<file path="src/rtl/heater_actuator_driver.sv">
// -----------------------------------------------------------------------------
// heater_actuator_driver
//
// Purpose:
//   Turns the 1-bit heat request from the heating controller into a relay
//   drive for the physical heater. It adds the following protections:
//     - anti-short-cycle: a minimum on-time and a minimum off-time,
//     - relay supervision: relay feedback is compared with the drive, and a
//       persistent disagreement latches a fault until it is acknowledged,
//     - status: the current state and a count of completed normal ON cycles
//       are reported to the home-automation logic.
//
// Ports:
//   clk_i           system clock; all logic runs on the rising edge
//   reset_i         synchronous, active-high reset (overrides all inputs)
//   heat_req_i      heat request from the heating controller
//   heater_fb_i     relay feedback, 1 = heater energised
//   fault_clr_i     fault acknowledge, sampled as a level
//   heater_on_o     relay drive, high only in RUN
//   heater_state_o  0 = IDLE, 1 = RUN, 2 = LOCKOUT, 3 = FAULT
//   fault_o         high while in FAULT
//   cycle_count_o   completed normal ON cycles, saturating at 16'hFFFF
// -----------------------------------------------------------------------------
module heater_actuator_driver #(
  parameter int unsigned MIN_ON_CYCLES  = 8,
  parameter int unsigned MIN_OFF_CYCLES = 6,
  parameter int unsigned FB_TIMEOUT     = 4,
  parameter int unsigned CNT_W          = 8
) (
  input  logic        clk_i,
  input  logic        reset_i,
  input  logic        heat_req_i,
  input  logic        heater_fb_i,
  input  logic        fault_clr_i,
  output logic        heater_on_o,
  output logic [1:0]  heater_state_o,
  output logic        fault_o,
  output logic [15:0] cycle_count_o
);

  // ---------------------------------------------------------------------------
  // State encoding. The numeric values are visible on heater_state_o.
  // ---------------------------------------------------------------------------
  localparam logic [1:0] ST_IDLE    = 2'd0;
  localparam logic [1:0] ST_RUN     = 2'd1;
  localparam logic [1:0] ST_LOCKOUT = 2'd2;
  localparam logic [1:0] ST_FAULT   = 2'd3;

  // Terminal values for the timers, pre-sized to the counter width so that the
  // comparisons below are all made at CNT_W bits.
  localparam logic [CNT_W-1:0] OFF_LAST  = CNT_W'(MIN_OFF_CYCLES - 1);
  localparam logic [CNT_W-1:0] ON_LAST   = CNT_W'(MIN_ON_CYCLES - 1);
  localparam logic [CNT_W-1:0] FB_LAST   = CNT_W'(FB_TIMEOUT - 1);
  localparam logic [CNT_W-1:0] CNT_MAX   = {CNT_W{1'b1}};
  localparam logic [15:0]      CYCLE_MAX = 16'hFFFF;

  // ---------------------------------------------------------------------------
  // Registers and their next-state values
  // ---------------------------------------------------------------------------
  logic [1:0]       state_q,       state_d;
  logic [CNT_W-1:0] timer_q,       timer_d;
  logic [CNT_W-1:0] mismatch_q,    mismatch_d;
  logic [15:0]      cycle_count_q, cycle_count_d;

  // ---------------------------------------------------------------------------
  // Internal decode
  // ---------------------------------------------------------------------------
  logic drive_on;       // relay drive decoded from the registered state
  logic fb_mismatch;    // feedback disagrees with the drive this cycle
  logic fault_trip;     // mismatch persisted for FB_TIMEOUT cycles
  logic state_change;   // state_d differs from state_q
  logic run_complete;   // normal end of an ON cycle

  // The drive depends only on the registered state. A request therefore takes
  // effect one edge after it is sampled, and the relay never sees a glitch
  // from the combinational inputs.
  assign drive_on    = (state_q == ST_RUN);
  assign fb_mismatch = (heater_fb_i != drive_on);

  // Supervision runs in every state except FAULT. The trip fires on the edge
  // that would otherwise record the FB_TIMEOUT-th consecutive mismatch.
  assign fault_trip = (state_q != ST_FAULT) && fb_mismatch
                      && (mismatch_q == FB_LAST);

  // ---------------------------------------------------------------------------
  // Next-state logic
  // ---------------------------------------------------------------------------
  always_comb begin
    // NOTE: every output of this block gets a default before the case. Without
    // the default, a missing branch would infer a latch.
    state_d      = state_q;
    run_complete = 1'b0;

    if (fault_trip) begin
      // A fault trip overrides any normal transition on the same edge. That
      // includes the end of a RUN cycle, so a tripped cycle is not counted.
      state_d = ST_FAULT;
    end else begin
      case (state_q)
        ST_LOCKOUT: begin
          // heat_req is ignored in this state. The exit happens after exactly
          // MIN_OFF_CYCLES cycles in LOCKOUT.
          if (timer_q == OFF_LAST) begin
            state_d = ST_IDLE;
          end
        end

        ST_IDLE: begin
          if (heat_req_i) begin
            state_d = ST_RUN;
          end
        end

        ST_RUN: begin
          // If heat_req drops before the minimum on-time, the drop is held off
          // until the minimum is met. Comparing with >= keeps the exit valid
          // after the timer has saturated.
          if (!heat_req_i && (timer_q >= ON_LAST)) begin
            state_d      = ST_LOCKOUT;
            run_complete = 1'b1;
          end
        end

        ST_FAULT: begin
          // The fault is acknowledged only while nothing is requesting heat.
          // The exit goes through LOCKOUT, so the relay still gets its full
          // off-time.
          if (fault_clr_i && !heat_req_i) begin
            state_d = ST_LOCKOUT;
          end
        end

        default: begin
          state_d = ST_LOCKOUT;
        end
      endcase
    end
  end

  assign state_change = (state_d != state_q);

  // Timer: restarts at every state change. Otherwise it counts up and
  // saturates, so it cannot wrap around during a long RUN or FAULT.
  always_comb begin
    timer_d = timer_q;
    if (state_change) begin
      timer_d = '0;
    end else if (timer_q != CNT_MAX) begin
      timer_d = timer_q + 1'b1;
    end
  end

  // Mismatch counter: counts only consecutive disagreeing cycles. It is held
  // at zero in FAULT and restarts at every state change, so the short
  // feedback lag right after a drive transition cannot add up across states.
  always_comb begin
    mismatch_d = '0;
    if (!state_change && (state_q != ST_FAULT) && fb_mismatch
        && (mismatch_q != CNT_MAX)) begin
      mismatch_d = mismatch_q + 1'b1;
    end
  end

  // Count of completed ON cycles. It saturates instead of wrapping, so the
  // status side never sees the count go backwards.
  always_comb begin
    cycle_count_d = cycle_count_q;
    if (run_complete && (cycle_count_q != CYCLE_MAX)) begin
      cycle_count_d = cycle_count_q + 16'd1;
    end
  end

  // ---------------------------------------------------------------------------
  // Registers
  // ---------------------------------------------------------------------------
  always_ff @(posedge clk_i) begin
    // NOTE: sequential state is written with non-blocking assignments only, so
    // every register samples its pre-edge inputs no matter how the
    // statements are ordered.
    if (reset_i) begin
      // Power-up starts in LOCKOUT. A relay that was just de-energised by the
      // reset therefore still gets its full off-time.
      state_q       <= ST_LOCKOUT;
      timer_q       <= '0;
      mismatch_q    <= '0;
      cycle_count_q <= '0;
    end else begin
      state_q       <= state_d;
      timer_q       <= timer_d;
      mismatch_q    <= mismatch_d;
      cycle_count_q <= cycle_count_d;
    end
  end

  // ---------------------------------------------------------------------------
  // Outputs: all decoded from registers
  // ---------------------------------------------------------------------------
  assign heater_on_o    = drive_on;
  assign fault_o        = (state_q == ST_FAULT);
  assign heater_state_o = state_q;
  assign cycle_count_o  = cycle_count_q;

endmodule

</file>
<file path="config.mk">
export PLATFORM = asap7
export DESIGN_NAME = heater_actuator_driver
export DESIGN_NICKNAME = d
export VERILOG_FILES = /design/src/rtl/heater_actuator_driver.sv
export SDC_FILE = /design/constraint.sdc
export NUM_CORES = 1
export LEC_CHECK = 0
export BUFFER_PORTS_ARGS = -buffer_cell BUFx2_ASAP7_75t_R
export CORE_MARGIN = 1.2
export CORE_UTILIZATION = 40
export CORNER = WC
export CTS_CLUSTER_DIAMETER = 10
export DETAILED_ROUTE_END_ITERATION = 12
export PLACE_DENSITY = 0.63
export SLEW_MARGIN = 25
export SYNTH_ARGS = -nofsm -noshare
export SYNTH_HDL_FRONTEND = slang
export SYNTH_SLANG_ARGS = --single-unit
</file>
<file path="constraint.sdc">
# times in ps, capacitances in fF
create_clock -name clk_i -period 610 [get_ports clk_i]
set_input_delay 122 -clock clk_i [delete_from_list [all_inputs] [get_ports clk_i]]
set_output_delay 122 -clock clk_i [all_outputs]
set_load 0.5 [all_outputs]
</file>
==> impl_metrics.toml, run 1 <==
[placed_design]
place_area_sq_um = 30.69
port_buffers = 24
routabilityCongestion = 0.5457
dp_hpwl_um = 353.5

[grt]
grt_pass1_vias = 1808
overflow = 0
globalRouteTotalUtil_pct = 5.313
grt_pass1_wl_um = 795
grt_start_max_net_pins = 20

[sta]
fmax_mhz = 2128
timing.slew.headroom_pct = 60.02
tightest_slew_ps = 127.9
setup_violations = 0
fin_skew_ps = 8.131
rsz0062_at_grt = "false"
slew_violations = 0
min_period_over_period_pct = 77.04
period_needed_ps = 470.0
hold_viol = 0
setup_tns_ps = 0

[layout]
antenna_cells = 0
fill_cells = 367
area_delta_synth_final_pct = 11.88
layout-drive-gt1-share_pct = 35.56
layout.nets = 243
fin_area_sq_um = 31.45

[floorplanning]
pin_count = 25
dieArea_sq_um = 116.3
die_w_um = 10.78
core_sq_um = 67.36
initial_core_util_pct = 41.73
rows = 30
die_height_um = 10.78

[drt]
ant_nets = 0
routed_via_density = 6.579
drc = 0
dr.pass1.iters = 2
wl_per_cell_um = 1.609
drt_iter0_drc = 44
vias = 1967
routed_wl_um = 481

[clocking]
holdBufCountCts = 0
root_buffer = "BUFx2"
clockBufferDepth = 2
cts_max_level = 2
tritoncts = "done"
insertion_delay_ps = 79
postCtsSetupRepairBufs = 0
cts_buffers = 5
clock-sinks = 34
clk_pin_slew_worst_paths_ps = 53
ctsResizeCount = 0

[yosys]
synth.cell_area_sq_um = 28.11
syn_nets = 223
synth.top_cell.area_share_pct = 35.27
synth-seq-area-share_pct = 35.27
ys_types = 34
synth_top_area_cell = "DFFHQNx1"
yosysWarningCount = 1
avgSynthCellArea_sq_um = 0.1289
netlist_instances = 218
async_flop_share_pct = 0
yosysMostFrequentCell = "DFFHQNx1"
ys_ff_latch = 34
synth_area_leaders = "DFFHQNx1 35%, AND3x1 5.0%, NOR2x1 4.7%"
ys_dominant_reg_cell = "DFFHQNx1"
synth_common_cells = "34 x DFFHQNx1, 23 x INVx1, 16 x AND3x1, 15 x NOR2x1, 11 x OR3x1"

[setup_path]
crit_type = "register to register"
crit_arrival_ps = 526
start_kind = "register"
end_kind = "register"
crit_fanout = 16
critical_path_required_ps = 666

[power]
ir_drop_uv = 877.0
p_sw_uw = 21.54
p_comb_share_pct = 5.8
p_clk_share_pct = 36.0
internal-power_uw = 70.18
power_frac_seq_pct = 58.2
power.density_nw_per_um2 = 2929
leakage_uw = 0.3937
switching_share_pct = 23.38

[job]
max_cap_viol_count = 0

[min_path]
hold_class = "primary input to register"

[run_status]
outcome = "finished, final reports clean"
[placed cells by master, fill, tap and decap left out]
master,count
DFFHQNx1,34
BUFx2,31
INVx1,23
AND3x1,16
NOR2x1,15
OR3x1,11
AO21x1,10
OA21x2,10
AOI21x1,10
NAND2x1,9
OR4x1,8
OA211x2,8
AND2x2,6
OR2x2,6
AND4x1,5
AND5x1,5
OAI21x1,4
XOR2x2,4
OR5x2,3
AO31x2,3
AND5x2,2
AO211x2,2
OR3x2,2
AO21x2,2
INVx2,1
AO221x1,1
NAND3x1,1
OA33x2,1
OR5x1,1
NOR3x1,1
OR4x2,1
OA31x2,1
BUFx4f,1
BUFx10,1
[routing by layer]
layer	wire length, um	track usage [%]	vias up	share of wire, %
M7	0	0	-	0
M6	0	0	0	0
M5	14	1.764	0	2.9
M4	33	2.162	19	6.9
M3	231	10.32	73	48
M2	201	11.62	1055	42
M1	-	-	820	-
[final cells by class]
type / count / area [sq um] / share of cell area, %
inverters: 24 / 1.064 / 3.384
flip-flops and latches: 34 / 9.914 / 31.53
multi-input cells: 148 / 16.14 / 51.32
repair buffers: 25 / 1.823 / 5.795
clock buffers: 8 / 0.7582 / 2.411
well taps: 60 / 1.750 / 5.563
[worst max-delay path, stage by stage (launching register included)]
cell and delay (ps):
DFFHQNx1 121, AND5x2 85, AO211x2 50, AO221x1 44
AND5x2 90, AND4x1 57
[state kept, by name, summed over array words and instances, names as in the netlist]
register,flops
mismatch_q,8
heater_state_o,2
timer_q,8
cycle_count_o,16
[power groups by stage]
stage,Combinational [uW],Sequential (uW),Clock (uW)
CTS,5.40,53.6,33.3
global route,5.67,53.7,35.2
floorplan,4.81,55.6,0
detailed placement,5.40,55.9,0
global placement,5.38,55.9,0
finish,5.36,53.6,33.1
[cell families (layout without fill, tap and decap cells)]
group                     count (synthesis)  in the layout  synth area share (%)
xor gates and xnor gates                  4              4                 2.282
buffers and inverters                    36             57                 7.313
and+or+nand+nor                          92             92                 32.57
DFF                                      34             34                 35.27
AOI/OAI and AO/OA                        52             52                 22.56
[worst paths after layout]
kind / startpoint / endpoint / slack (ps) / cells after the start
worst min register to register: cycle_count_o[4] / cycle_count_o[4] / 84 / 1
worst max-delay path: timer_q[6] / mismatch_q[5] / 140 / 5
worst max register to register: timer_q[6] / mismatch_q[5] / 140 / 5
worst min-delay path: reset_i / cycle_count_o[9] / 78 / 2
[metrics by stage]
stage	instances	worst slack, ps	power [uW]	utilization, %	hold slack [ps]
after CTS	299	141.3	92.30	46.69	77.59
after detailed placement	291	146.5	61.27	45.56	84.39
final	299	140.0	92.11	46.69	77.70
after global placement	291	151.9	61.27	45.56	84.01
after global routing	299	129.4	94.54	46.69	73.88
after floorplan	218	163.0	60.41	-	80.35
Power figures use the tool's default switching activity.
==> run 2: changes to the inputs <==
Clock period 610 ps to 460 ps, I/O delays scaled along.
==> run 2 against run 1 <==
Effect of this change: clock power is 1% higher; die area stayed put; sequential power increased by 31%; sequential share of layout area shrank 1.4 points; core utilization increased by 2.1 points; critical path depth is the same; cell count rose by 7.4%; sequential cell count stayed put; combinational power rose by 65%; largest cell class unchanged; largest power group unchanged; highest routed layer unchanged.
==> impl_metrics.toml, run 2 (synthesized netlist as in run 1, its figures left out) <==
[setup_path]
reg2reg_depth = 5
end_kind = "register"
critical_path_required_ps = 519
r2r-start = "cycle_count_o[3]"
crit_type = "register to register"
crit_arrival_ps = 502
cp-startpoint = "cycle_count_o[3]"
start_kind = "register"
crit_fanout = 7

[layout]
layout.nets = 266
antenna_cells = 0
final-instance-count-excl-fill = 321
final_common_cell = "BUFx2"
largest_reg_flops = 16
final_cell_mix = "55 x BUFx2, 34 x DFFHQNx1, 23 x INVx1"
layout-drive-gt1-share_pct = 41.00
area_delta_synth_final_pct = 16.96

[power]
power.density_nw_per_um2 = 3421
leakage_uw = 0.4234
p_total_uw = 112.5
ir_drop_uv = 854.7

[floorplanning]
dieArea_sq_um = 116.3
die_height_um = 10.78
core_sq_um = 67.36
initial_core_util_pct = 41.73
pin_count = 25
die_w_um = 10.78
rows = 30

[clocking]
clockBufferDepth = 2
tritoncts = "done"
holdBufCountCts = 0
insertion_delay_ps = 75
cts_max_level = 2
root_buffer = "BUFx2"
ctsResizeCount = 0
clk_pin_slew_worst_paths_ps = 47
cts_buffers = 5
clock-sinks = 34
postCtsSetupRepairBufs = 0

[sta]
fmax_mhz = 2261
setup_tns_ps = 0
setup_violations = 0
rsz0062_at_grt = "false"
min_period_over_period_pct = 96.14
slew_violations = 0
fin_skew_ps = 5.920
period_needed_ps = 442.2
hold_viol = 0
timing.slew.headroom_pct = 59.74
fin_hold_ws_ps = 51.16
tightest_slew_ps = 128.8

[grt]
grt_pass1_vias = 1954
globalRouteTotalUtil_pct = 5.555
use_m2_pct = 11.42
grt_use_m4_pct = 1.984
m3_usage_pct = 11.65
grt_pass1_wl_um = 839
grt_start_max_net_pins = 20
overflow = 0
top_usage_layer = "M3"

[drt]
routed_via_density = 6.414
routed_wl_um = 501
ant_nets = 0
wl_m2_um = 198
wl_m3_um = 245
drc = 0
wl_m4_um = 38
dr.pass1.iters = 3
drt_iter0_drc = 20
wl_per_cell_um = 1.561
vias = 2059

[placed_design]
dp_hpwl_um = 382.9
placed_cells = 314
routabilityCongestion = 0.5599
port_buffers = 24

[job]
max_cap_viol_count = 0

[run_status]
outcome = "finished, final reports clean"

[min_path]
min-delay-start = "reset_i"
holdPathStages = 2
hold_class = "primary input to register"
[run 2: path summary, 6_finish.rpt]
kind | slack, ps | end
worst min register to register | 83 | cycle_count_o[15]
worst min-delay path | 51 | cycle_count_o[9]
worst max-delay path | 18 | cycle_count_o[3]
worst max register to register | 18 | cycle_count_o[3]
[run 2: worst max-delay path, cell delays in order (launching register included)]
cell and delay (ps):
DFFHQNx1 96, OR5x2 107, NOR3x1 39, AND5x1 94, OR4x1 48, AND3x1 40
[run 2: layout make-up]
type | count | area, sq um
Fill cell | 372 | 34.48
Multi-Input combinational cell | 148 | 16.14
Sequential cell | 34 | 9.914
Timing Repair Buffer | 48 | 3.499
Tap cell | 60 | 1.750
Inverter | 24 | 1.064
Clock buffer | 7 | 0.5103
[run 2: power by group]
group / internal [uW] / switching [uW] / total (uW)
clock network: 12.0 / 21.5 / 33.5
logic: 3.77 / 4.77 / 8.87
registers: 69.5 / 0.565 / 70.1
[run 2: metal layers]
layer | vias to the layer above | part of all wire [%]
M5 | 0 | 3.8
M3 | 93 | 49
M6 | 0 | 0
M1 | 865 | -
M2 | 1083 | 40
M7 | - | 0
M4 | 18 | 7.6
[run 2: stage by stage]
stage / cell area [sq um] / utilization (%) / setup slack, ps
floorplan: 28.11 / - / 13.02
global route: 32.88 / 48.81 / 4.201
finish: 32.88 / 48.81 / 17.75
CTS: 32.88 / 48.81 / 20.16
global placement: 32.37 / 48.05 / 29.25
detailed placement: 32.37 / 48.05 / 21.13
==> run 3: changes to the inputs <==
Settings changed: CORE_ASPECT_RATIO set to 0.75, CORE_MARGIN 1.2 to not set.
==> run 3 against run 2 <==
Effect of this change: power rose by 1.3%; die area fell by 7.0%; routed wire length fell by 0.60%; combinational power fell by 2.6%; worst hold slack improved by 0.88 ps; maximum frequency rose by 0.30%; setup slack improved by 1.3 ps; register-to-register slack barely moved; global-route usage rose by 0.26 points; sequential power barely moved.
==> impl_metrics.toml, run 3 (synthesized netlist as in run 1, its figures left out) <==
[sta]
timing.slew.headroom_pct = 59.47
min_period_over_period_pct = 95.85
hold_viol = 0
rsz0062_at_grt = "false"
setup_tns_ps = 0
fin_skew_ps = 8.221
fmax_mhz = 2268
tightest_slew_ps = 129.7
setup_violations = 0
period_needed_ps = 440.9
slew_violations = 0

[layout]
largest_reg_flops = 16
final-instance-count-excl-fill = 313
final_cell_mix = "54 x BUFx2, 34 x DFFHQNx1, 23 x INVx1"
final_common_cell = "BUFx2"
fill_cells = 363
layout.nets = 265
layout-drive-gt1-share_pct = 41.00
antenna_cells = 0
area_delta_synth_final_pct = 16.13

[setup_path]
critical_path_required_ps = 517
crit_arrival_ps = 497
start_kind = "register"
crit_fanout = 8
path_delay_family = "simple AND/OR/NAND/NOR gates"
crit_type = "register to register"
crit_buf_inv = 1
end_kind = "register"
slowest_delay_ps = 107
worst_path_max_delay_cell = "OR5x2"
crit_chain = "OR5x2 -> OR3x1 -> BUFx2 -> NOR2x1 -> AND5x1 -> AO21x2"

[placed_design]
routabilityCongestion = 0.5277
port_buffers = 24
dp_hpwl_um = 383.4
placed_cells = 305

[power]
power.density_nw_per_um2 = 3489
ir_drop_uv = 1015
leakage_uw = 0.4231

[grt]
grt_pass1_vias = 1823
globalRouteTotalUtil_pct = 5.816
overflow = 0
grt_pass1_wl_um = 825
grt_start_max_net_pins = 20

[clocking]
root_buffer = "BUFx2"
clock-sinks = 34
cts_max_level = 2
cts_buffers = 5
clockBufferDepth = 2
holdBufCountCts = 0
postCtsSetupRepairBufs = 0
ctsResizeCount = 0
tritoncts = "done"
clk_pin_slew_worst_paths_ps = 51
insertion_delay_ps = 78

[drt]
drt_iter0_drc = 42
routed_wl_um = 498
wl_per_cell_um = 1.591
routed_via_density = 6.802
ant_nets = 0
vias = 2129
drc = 0
dr.pass1.iters = 3

[floorplanning]
pin_count = 25
die_height_um = 9.259
initial_core_util_pct = 41.66
die_w_um = 11.68
core_sq_um = 67.48
rows = 26
dieArea_sq_um = 108.1

[min_path]
hold_class = "primary input to register"

[job]
max_cap_viol_count = 0

[run_status]
outcome = "finished, final reports clean"
[run 3: cell count changes in the layout (fill, tap and decap cells not counted), sizes merged]
| cell | before | now |
|---|---|---|
| INV | 24 | 25 |
| BUF | 55 | 54 |
[run 3: cell type report]
cell class              instances  area, sq um  area share (%)
inverters                      24        1.064           3.260
clock inverters                 1      0.07290          0.2233
well taps                      52        1.516           4.645
multi-input cells             148        16.14           49.44
flip-flops and latches         34        9.914           30.37
repair buffers                 47        3.426           10.50
clock buffers                   7       0.5103           1.563
[run 3: report_power, final]
| part | internal, uW | switching [uW] | leakage, uW | total, uW |
|---|---|---|---|---|
| sequential | 69.5 | 0.659 | 0.0872 | 70.2 |
| combinational | 3.71 | 4.61 | 0.328 | 8.64 |
| clock | 12.7 | 22.3 | 0.00766 | 35.0 |
[run 3: per-stage QoR]
step / utilization [%] / power [uW] / setup slack, ps / hold slack [ps] / instance area [sq um]
CTS: 48.38 / 114.6 / 18.12 / 49.65 / 32.64
finish: 48.38 / 113.9 / 19.08 / 52.04 / 32.64
floorplan: - / 79.99 / 13.02 / 80.35 / 28.11
detailed placement: 47.52 / 81.87 / 25.81 / 84.73 / 32.06
global route: 48.38 / 117.2 / 2.405 / 46.09 / 32.64
global placement: 47.52 / 81.87 / 27.93 / 84.50 / 32.06
[run 3: final timing paths]
check / start / to / slack, ps / cells past startpoint
hold / removal: reset_i / cycle_count_o[15] / 52 / 2
hold reg to reg: cycle_count_o[15] / cycle_count_o[15] / 84 / 1
setup reg to reg: cycle_count_o[3] / cycle_count_o[12] / 19 / 6
setup / recovery: cycle_count_o[3] / cycle_count_o[12] / 19 / 6
[run 3: layer usage]
metal / routed length [um] / GRT usage, % / vias up / part of all wire, %
M5: 17 / 2.478 / 0 / 3.4
M6: 0 / 0 / 0 / 0
M1: - / - / 864 / -
M7: 0 / 0 / - / 0
M3: 206 / 9.262 / 101 / 41
M4: 34 / 1.670 / 20 / 6.8
M2: 240 / 15.27 / 1144 / 48
